### config.mk
export PLATFORM = asap7
export DESIGN_NAME = ibex_mem_responder
export DESIGN_NICKNAME = d
export VERILOG_FILES = /design/src/rtl/ibex_mem_responder.sv
export SDC_FILE = /design/constraint.sdc
export NUM_CORES = 2
export LEC_CHECK = 0
export ABC_AREA = 0
export BUFFER_PORTS_ARGS = -buffer_cell BUFx2_ASAP7_75t_R
export CAP_MARGIN = 20
export CORE_MARGIN = 1.2
export CORE_UTILIZATION = 37
export CORNER = BC
export DETAILED_ROUTE_END_ITERATION = 12
export SETUP_SLACK_MARGIN = 40.0
export SLEW_MARGIN = 20
export SYNTH_ARGS = -nofsm -noshare
export SYNTH_HDL_FRONTEND = slang
export SYNTH_SLANG_ARGS = --single-unit
### constraint.sdc
# times in ps, capacitances in fF
create_clock -name clk_i -period 376 [get_ports clk_i]
set_clock_uncertainty 15 [all_clocks]
set_input_delay 94 -clock clk_i [delete_from_list [all_inputs] [get_ports clk_i]]
set_output_delay 94 -clock clk_i [all_outputs]
set_load 0.5 [all_outputs]
### src/rtl/ibex_mem_responder.sv
// Bounded-latency OBI-style memory slave for one Ibex port: stall inputs are turned into legal
// gnt/rvalid timing with guaranteed progress, backed by a zero-initialised word memory.
module ibex_mem_responder #(
  parameter int unsigned MEM_WORDS       = 64,
  parameter int unsigned MAX_OUTSTANDING = 2,
  parameter int unsigned MAX_GNT_STALL   = 3,
  parameter int unsigned MAX_RSP_STALL   = 3
) (
  input  logic        clk_i,
  input  logic        rst_ni,
  input  logic        req_i,
  input  logic [31:0] addr_i,
  input  logic        we_i,
  input  logic [3:0]  be_i,
  input  logic [31:0] wdata_i,
  output logic        gnt_o,
  output logic        rvalid_o,
  output logic [31:0] rdata_o,
  output logic        err_o,
  input  logic        stall_gnt_i,
  input  logic        stall_rsp_i,
  output logic [2:0]  outstanding_o,
  output logic        protocol_err_o
);

  localparam int unsigned IDX_W = (MEM_WORDS > 1) ? $clog2(MEM_WORDS) : 1;
  localparam int unsigned PTR_W = (MAX_OUTSTANDING > 1) ? $clog2(MAX_OUTSTANDING) : 1;
  localparam int unsigned GCW   = $clog2(MAX_GNT_STALL + 2);
  localparam int unsigned RCW   = $clog2(MAX_RSP_STALL + 2);

  function automatic logic [PTR_W-1:0] ptr_inc(input logic [PTR_W-1:0] p);
    if (p == PTR_W'(MAX_OUTSTANDING - 1)) begin
      return PTR_W'(0);
    end else begin
      return p + PTR_W'(1);
    end
  endfunction

  logic [31:0]                mem_q [MEM_WORDS];
  logic [31:0]                fifo_rdata_q [MAX_OUTSTANDING];
  logic [MAX_OUTSTANDING-1:0] fifo_err_q;
  logic [PTR_W-1:0]           rd_ptr_q, rd_ptr_d, wr_ptr_q, wr_ptr_d;
  logic [2:0]                 cnt_q, cnt_d;
  logic [GCW-1:0]             gnt_stall_q, gnt_stall_d;
  logic [RCW-1:0]             rsp_stall_q, rsp_stall_d;
  logic                       rvalid_q, err_q;
  logic [31:0]                rdata_q;
  logic                       pend_q, we_q, perr_q;
  logic [31:0]                addr_q, wdata_q;
  logic [3:0]                 be_q;

  logic             in_range_s, push_s, fifo_empty_s, fifo_full_s;
  logic             head_valid_s, rsp_fire_s, pop_s, wr_s, viol_s;
  logic             push_err_s, head_err_s;
  logic [IDX_W-1:0] idx_s;
  logic [31:0]      push_rdata_s, head_rdata_s;

  assign in_range_s   = (addr_i[31:2] < 30'(MEM_WORDS));
  assign idx_s        = addr_i[IDX_W+1:2];
  assign fifo_empty_s = (cnt_q == 3'd0);
  assign fifo_full_s  = (cnt_q >= 3'(MAX_OUTSTANDING));
  assign gnt_o        = rst_ni & req_i & ~fifo_full_s &
                        (~stall_gnt_i | (gnt_stall_q == GCW'(MAX_GNT_STALL)));
  assign push_s       = req_i & gnt_o;
  assign push_err_s   = ~in_range_s;
  assign push_rdata_s = (in_range_s & ~we_i) ? mem_q[idx_s] : 32'h0;

  // An empty FIFO lets the entry being granted respond at this edge (latency 1).
  assign head_valid_s = ~fifo_empty_s | push_s;
  assign head_rdata_s = fifo_empty_s ? push_rdata_s : fifo_rdata_q[rd_ptr_q];
  assign head_err_s   = fifo_empty_s ? push_err_s : fifo_err_q[rd_ptr_q];
  assign rsp_fire_s   = head_valid_s & (~stall_rsp_i | (rsp_stall_q == RCW'(MAX_RSP_STALL)));
  assign pop_s        = rsp_fire_s & ~fifo_empty_s;
  assign wr_s         = push_s & ~(fifo_empty_s & rsp_fire_s);

  assign viol_s = pend_q & (~req_i | (addr_i != addr_q) | (we_i != we_q) |
                            (be_i != be_q) | (wdata_i != wdata_q));

  assign rvalid_o       = rvalid_q;
  assign rdata_o        = rdata_q;
  assign err_o          = err_q;
  assign outstanding_o  = cnt_q;
  assign protocol_err_o = perr_q;

  always_comb begin
    gnt_stall_d = gnt_stall_q;
    rsp_stall_d = rsp_stall_q;
    rd_ptr_d    = rd_ptr_q;
    wr_ptr_d    = wr_ptr_q;
    cnt_d       = cnt_q + {2'b00, wr_s} - {2'b00, pop_s};
    if (~req_i | gnt_o) begin
      gnt_stall_d = GCW'(0);
    end else if (~fifo_full_s & (gnt_stall_q != GCW'(MAX_GNT_STALL))) begin
      gnt_stall_d = gnt_stall_q + GCW'(1);
    end else begin
      gnt_stall_d = gnt_stall_q;
    end
    if (rsp_fire_s) begin
      rsp_stall_d = RCW'(0);
    end else if (head_valid_s & (rsp_stall_q != RCW'(MAX_RSP_STALL))) begin
      rsp_stall_d = rsp_stall_q + RCW'(1);
    end else begin
      rsp_stall_d = rsp_stall_q;
    end
    if (wr_s) begin
      wr_ptr_d = ptr_inc(wr_ptr_q);
    end else begin
      wr_ptr_d = wr_ptr_q;
    end
    if (pop_s) begin
      rd_ptr_d = ptr_inc(rd_ptr_q);
    end else begin
      rd_ptr_d = rd_ptr_q;
    end
  end

  always_ff @(posedge clk_i or negedge rst_ni) begin
    if (!rst_ni) begin
      for (int i = 0; i < int'(MEM_WORDS); i++) begin
        mem_q[i] <= 32'h0;
      end
    end else if (push_s & we_i & in_range_s) begin
      for (int b = 0; b < 4; b++) begin
        if (be_i[b]) begin
          mem_q[idx_s][8*b +: 8] <= wdata_i[8*b +: 8];
        end
      end
    end
  end

  always_ff @(posedge clk_i or negedge rst_ni) begin
    if (!rst_ni) begin
      for (int i = 0; i < int'(MAX_OUTSTANDING); i++) begin
        fifo_rdata_q[i] <= 32'h0;
      end
      fifo_err_q <= '0;
    end else if (wr_s) begin
      fifo_rdata_q[wr_ptr_q] <= push_rdata_s;
      fifo_err_q[wr_ptr_q]   <= push_err_s;
    end
  end

  always_ff @(posedge clk_i or negedge rst_ni) begin
    if (!rst_ni) begin
      rd_ptr_q    <= PTR_W'(0);
      wr_ptr_q    <= PTR_W'(0);
      cnt_q       <= 3'd0;
      gnt_stall_q <= GCW'(0);
      rsp_stall_q <= RCW'(0);
      rvalid_q    <= 1'b0;
      rdata_q     <= 32'h0;
      err_q       <= 1'b0;
      pend_q      <= 1'b0;
      addr_q      <= 32'h0;
      wdata_q     <= 32'h0;
      we_q        <= 1'b0;
      be_q        <= 4'h0;
      perr_q      <= 1'b0;
    end else begin
      rd_ptr_q    <= rd_ptr_d;
      wr_ptr_q    <= wr_ptr_d;
      cnt_q       <= cnt_d;
      gnt_stall_q <= gnt_stall_d;
      rsp_stall_q <= rsp_stall_d;
      rvalid_q    <= rsp_fire_s;
      rdata_q     <= rsp_fire_s ? head_rdata_s : 32'h0;
      err_q       <= rsp_fire_s & head_err_s;
      pend_q      <= req_i & ~gnt_o;
      addr_q      <= addr_i;
      wdata_q     <= wdata_i;
      we_q        <= we_i;
      be_q        <= be_i;
      perr_q      <= perr_q | viol_s;
    end
  end

endmodule

==> results by group <==
Status
  – Outcome: complete, but fails checks
  – Failing checks: negative setup slack

Pwr
  – Lkg Pwr: 1250 nW
  – Worst IR Drop VDD: 5.98 mV
  – Pwr Total: just under 20 mW
  – Pwr dens: 9940 nW/um^2

Route
  – Iteration-0 DRC Markers: 3295
  – Vias/cell: 8.47
  – Final WL: 48100 um
  – Initial DRT Pass Iterations: 6
  – DRT antenna net count: 0
  – DRC: 0
  – Routed len/inst: 3.39 um
  – Vias: approximately 120k

Worst setup path
  – CP Class: reg2reg
  – Worst path bufs/invs: 7
  – Slowest-stage cell, CP: OR4x2
  – Required time of the critical path: 445 ps
  – Critical Path AT: 447 ps
  – CP startpoint kind: register
  – CP dominant cell by count: BUFx6f
  – Worst Setup End Kind: register
  – Worst-path cell chain: INVx1 -> OA31x2 -> OR4x1 -> BUFx6f -> BUFx3 -> BUFx12f -> OR4x2 -> BUFx6f -> BUFx6f -> OR3x1 -> BUFx6f -> NAND2x2 -> OA21x2
  – CP max stage delay: 49 ps
  – Maximum fanout along the worst path: 9
  – Top Family by Delay on Critical Path: simple AND/OR/NAND/NOR gates

STA
  – Endpoints failing setup: 4
  – Fin worst setup slack: -2.13 ps
  – Max Freq: 2.64 GHz
  – Final hold vios: 0
  – Sum Neg Setup Slack: -3.24 ps
  – RSZ-0062 raised after global routing: true
  – Post-route minimum period: about 380 ps
  – Final Max Tran Viols: 0
  – Part of the cycle the worst path needs: 101%
  – Slew @ Worst Pin: 280 ps
  – Slew HR: around 12%

Clock tree
  – Root Driver: BUFx16f
  – # clock sinks: 2230
  – Clock Pin Slew Worst Setup and Hold Paths: 14 ps
  – Skew-Pair Late Insertion Delay: 110 ps
  – H-tree levels: 3
  – CTS tree: done
  – CTS Buf Count: 122
  – CTS max path bufs: 4

Synthesis
  – Synth async-reset ratio: between 90% and 100%
  – Top cell type's share of synthesized area: 49.6%
  – FF+latch count, synth: 2230
  – Main synth FF type: DFFASRHQNx1
  – Most frequent cell after synthesis: DFFASRHQNx1
  – Synth warn: 1
  – Cell taking the most area after synthesis: DFFASRHQNx1
  – Post-synth cell types: 42
  – Post-synthesis sequential area ratio: roughly half
  – Post-synthesis cell count: 10758
  – Mapped cell area: 1700 sq um
  – Average cell area after synthesis: 0.158 sq um
  – Largest cells by area after synthesis: DFFASRHQNx1 (50%), OA21x2 (12%), NAND2x1 (11%)
  – Post-synth top cells: DFFASRHQNx1 (2230), NAND2x1 (2145), OA21x2 (2065), BUFx2 (708), INVx1 (647)

Layout
  – # fillers: 21537
  – Proportion of layout cells with a drive suffix above 1: 35.7%
  – Util after Layout: 42.4%
  – ANT cells: 0
  – Fin nets: 13402
  – Layout overhead on the synthesized area: 13.8%

Die
  – Die Span X: 70.3 um
  – Initial Util: 37.2%
  – IO Pins: about 110
  – Core Box Area: around 4600 sq um
  – Die ar.: 4940 sq um
  – Cell Rows: 250
  – Chip height: 70.3 um

Global routing
  – Via count of the first global-routing pass: 99015
  – Largest net degree at the start of global routing: 123
  – Grt ovf: 0
  – First-pass GRT wire length: around 68000 um
  – All-Layer GR Usage: between 10% and 20%

Hold path
  – Hold Path Class: in2reg

Job
  – Max-cap check violation count: 0

Placed design
  – Buffers on Ports: 112
  – DPL Wire Length: about 32000 um
  – GP Congestion: 0.597
==> worst min-delay path: cells and delay by family <==
kind                   cells  cell delay [ps]
buffers and inverters      3               51
==> area by class of cell <==
class	instances	area (sq um)	share of cell area (%)
sequential	2230	845	43.6
timing repair buffer	1430	155	7.98
clock buffer	171	61.0	3.14
tie	2230	97.5	5.03
clock inverter	50	5.96	0.307
inverter	647	28.4	1.46
tap	752	21.9	1.13
multi-input combinational	6666	725	37.4
==> kinds of logic after synthesis <==
family / count (synthesis) / share of synthesized area, %
AOI/OAI and AO/OA: 3714 / 25.7
and+or+nand+nor: 2929 / 15.1
DFF: 2230 / 49.6
buffers and inverters: 1861 / 9.39
xor gates and xnor gates: 21 / 0.198
adders and majority gates: 2 / 0.0197
other: 1 / 0.00257
==> cells in the final DEF, fill, tap and decap left out, types with 104 or more instances in the layout <==
cell type    instances
DFFASRHQNx1       2230
TIEHIx1           2230
OA21x2            2065
NAND2x1           1704
INVx1              644
BUFx6f             549
BUFx3              537
OAI22x1            531
AO221x1            449
NAND2x2            442
BUFx2              345
OR3x1              333
AND2x2             246
AO21x1             206
BUFx24             118
OA22x2             104
==> state kept, by name (all words and copies together) (netlist names), 2 cells and up <==
register	cells
wdata_q	32
addr_q	32
rsp_stall_q	3
be_q	4
outstanding_o	3
fifo_err_q	2
mem_q	2048
fifo_rdata_q	64
rdata_o	32
gnt_stall_q	3
==> through the flow <==
stage                     worst slack [ps]  hold slack [ps]  cell area (sq um)  cells
after floorplan                       23.9             21.3               1850  12987
after global placement               -25.5             22.3               1850  13709
after detailed placement             -25.0             22.4               1850  13709
after CTS                            -19.0            0.246               1930  14155
after global routing                 -8.97             11.5               1940  14176
final                                -2.13             21.8               1940  14176
==> layer usage <==
layer  track usage [%]  share of wire, %  routed length [um]
M3                22.9                49               23600
M6             0.00124             0.033                  16
M2                27.6                36               17500
M7              0.0421             0.044                  21
M5                1.49               1.9                 930
M4                2.97                12                6000
==> path summary, 6_finish.rpt <==
check | slack, ps | from | cells past startpoint | to
worst min-delay path | 22 | wdata_i[2] | 3 | wdata_q[2]$_DFF_PN0_
worst max-delay path | -2 | gnt_stall_q[2]$_DFFE_PN0P_ | 13 | mem_q[1906]$_DFFE_PN0P_
worst min register to register | 22 | fifo_rdata_q[63]$_DFFE_PN0P_ | 1 | fifo_rdata_q[63]$_DFFE_PN0P_
worst max register to register | -2 | gnt_stall_q[2]$_DFFE_PN0P_ | 13 | mem_q[1906]$_DFFE_PN0P_
max in group asynchronous | 80 | rst_ni | 7 | mem_q[1450]$_DFFE_PN0P_
min in group asynchronous | 30 | rst_ni | 5 | mem_q[38]$_DFFE_PN0P_
==> where the power goes <==
group          internal (mW)  switching (mW)  total, mW  leakage (nW)
combinational           1.07            1.71       2.78           890
clock                   4.96            3.41       8.36          66.0
sequential              8.00           0.148       8.15           288
==> repair_timing <==
action | 4_1_cts | 5_1_grt
setup buffers | 6 | 10
endpoints found under the hold margin | 120 | 0
cloned | 2 | 8
setup endpoints to repair | 51 | 1841
pin swaps | 46 | 10
hold buffers | 217 | 0
gates resized for setup | 16 | 97
No activity file was read; power rests on OpenSTA's default activity.
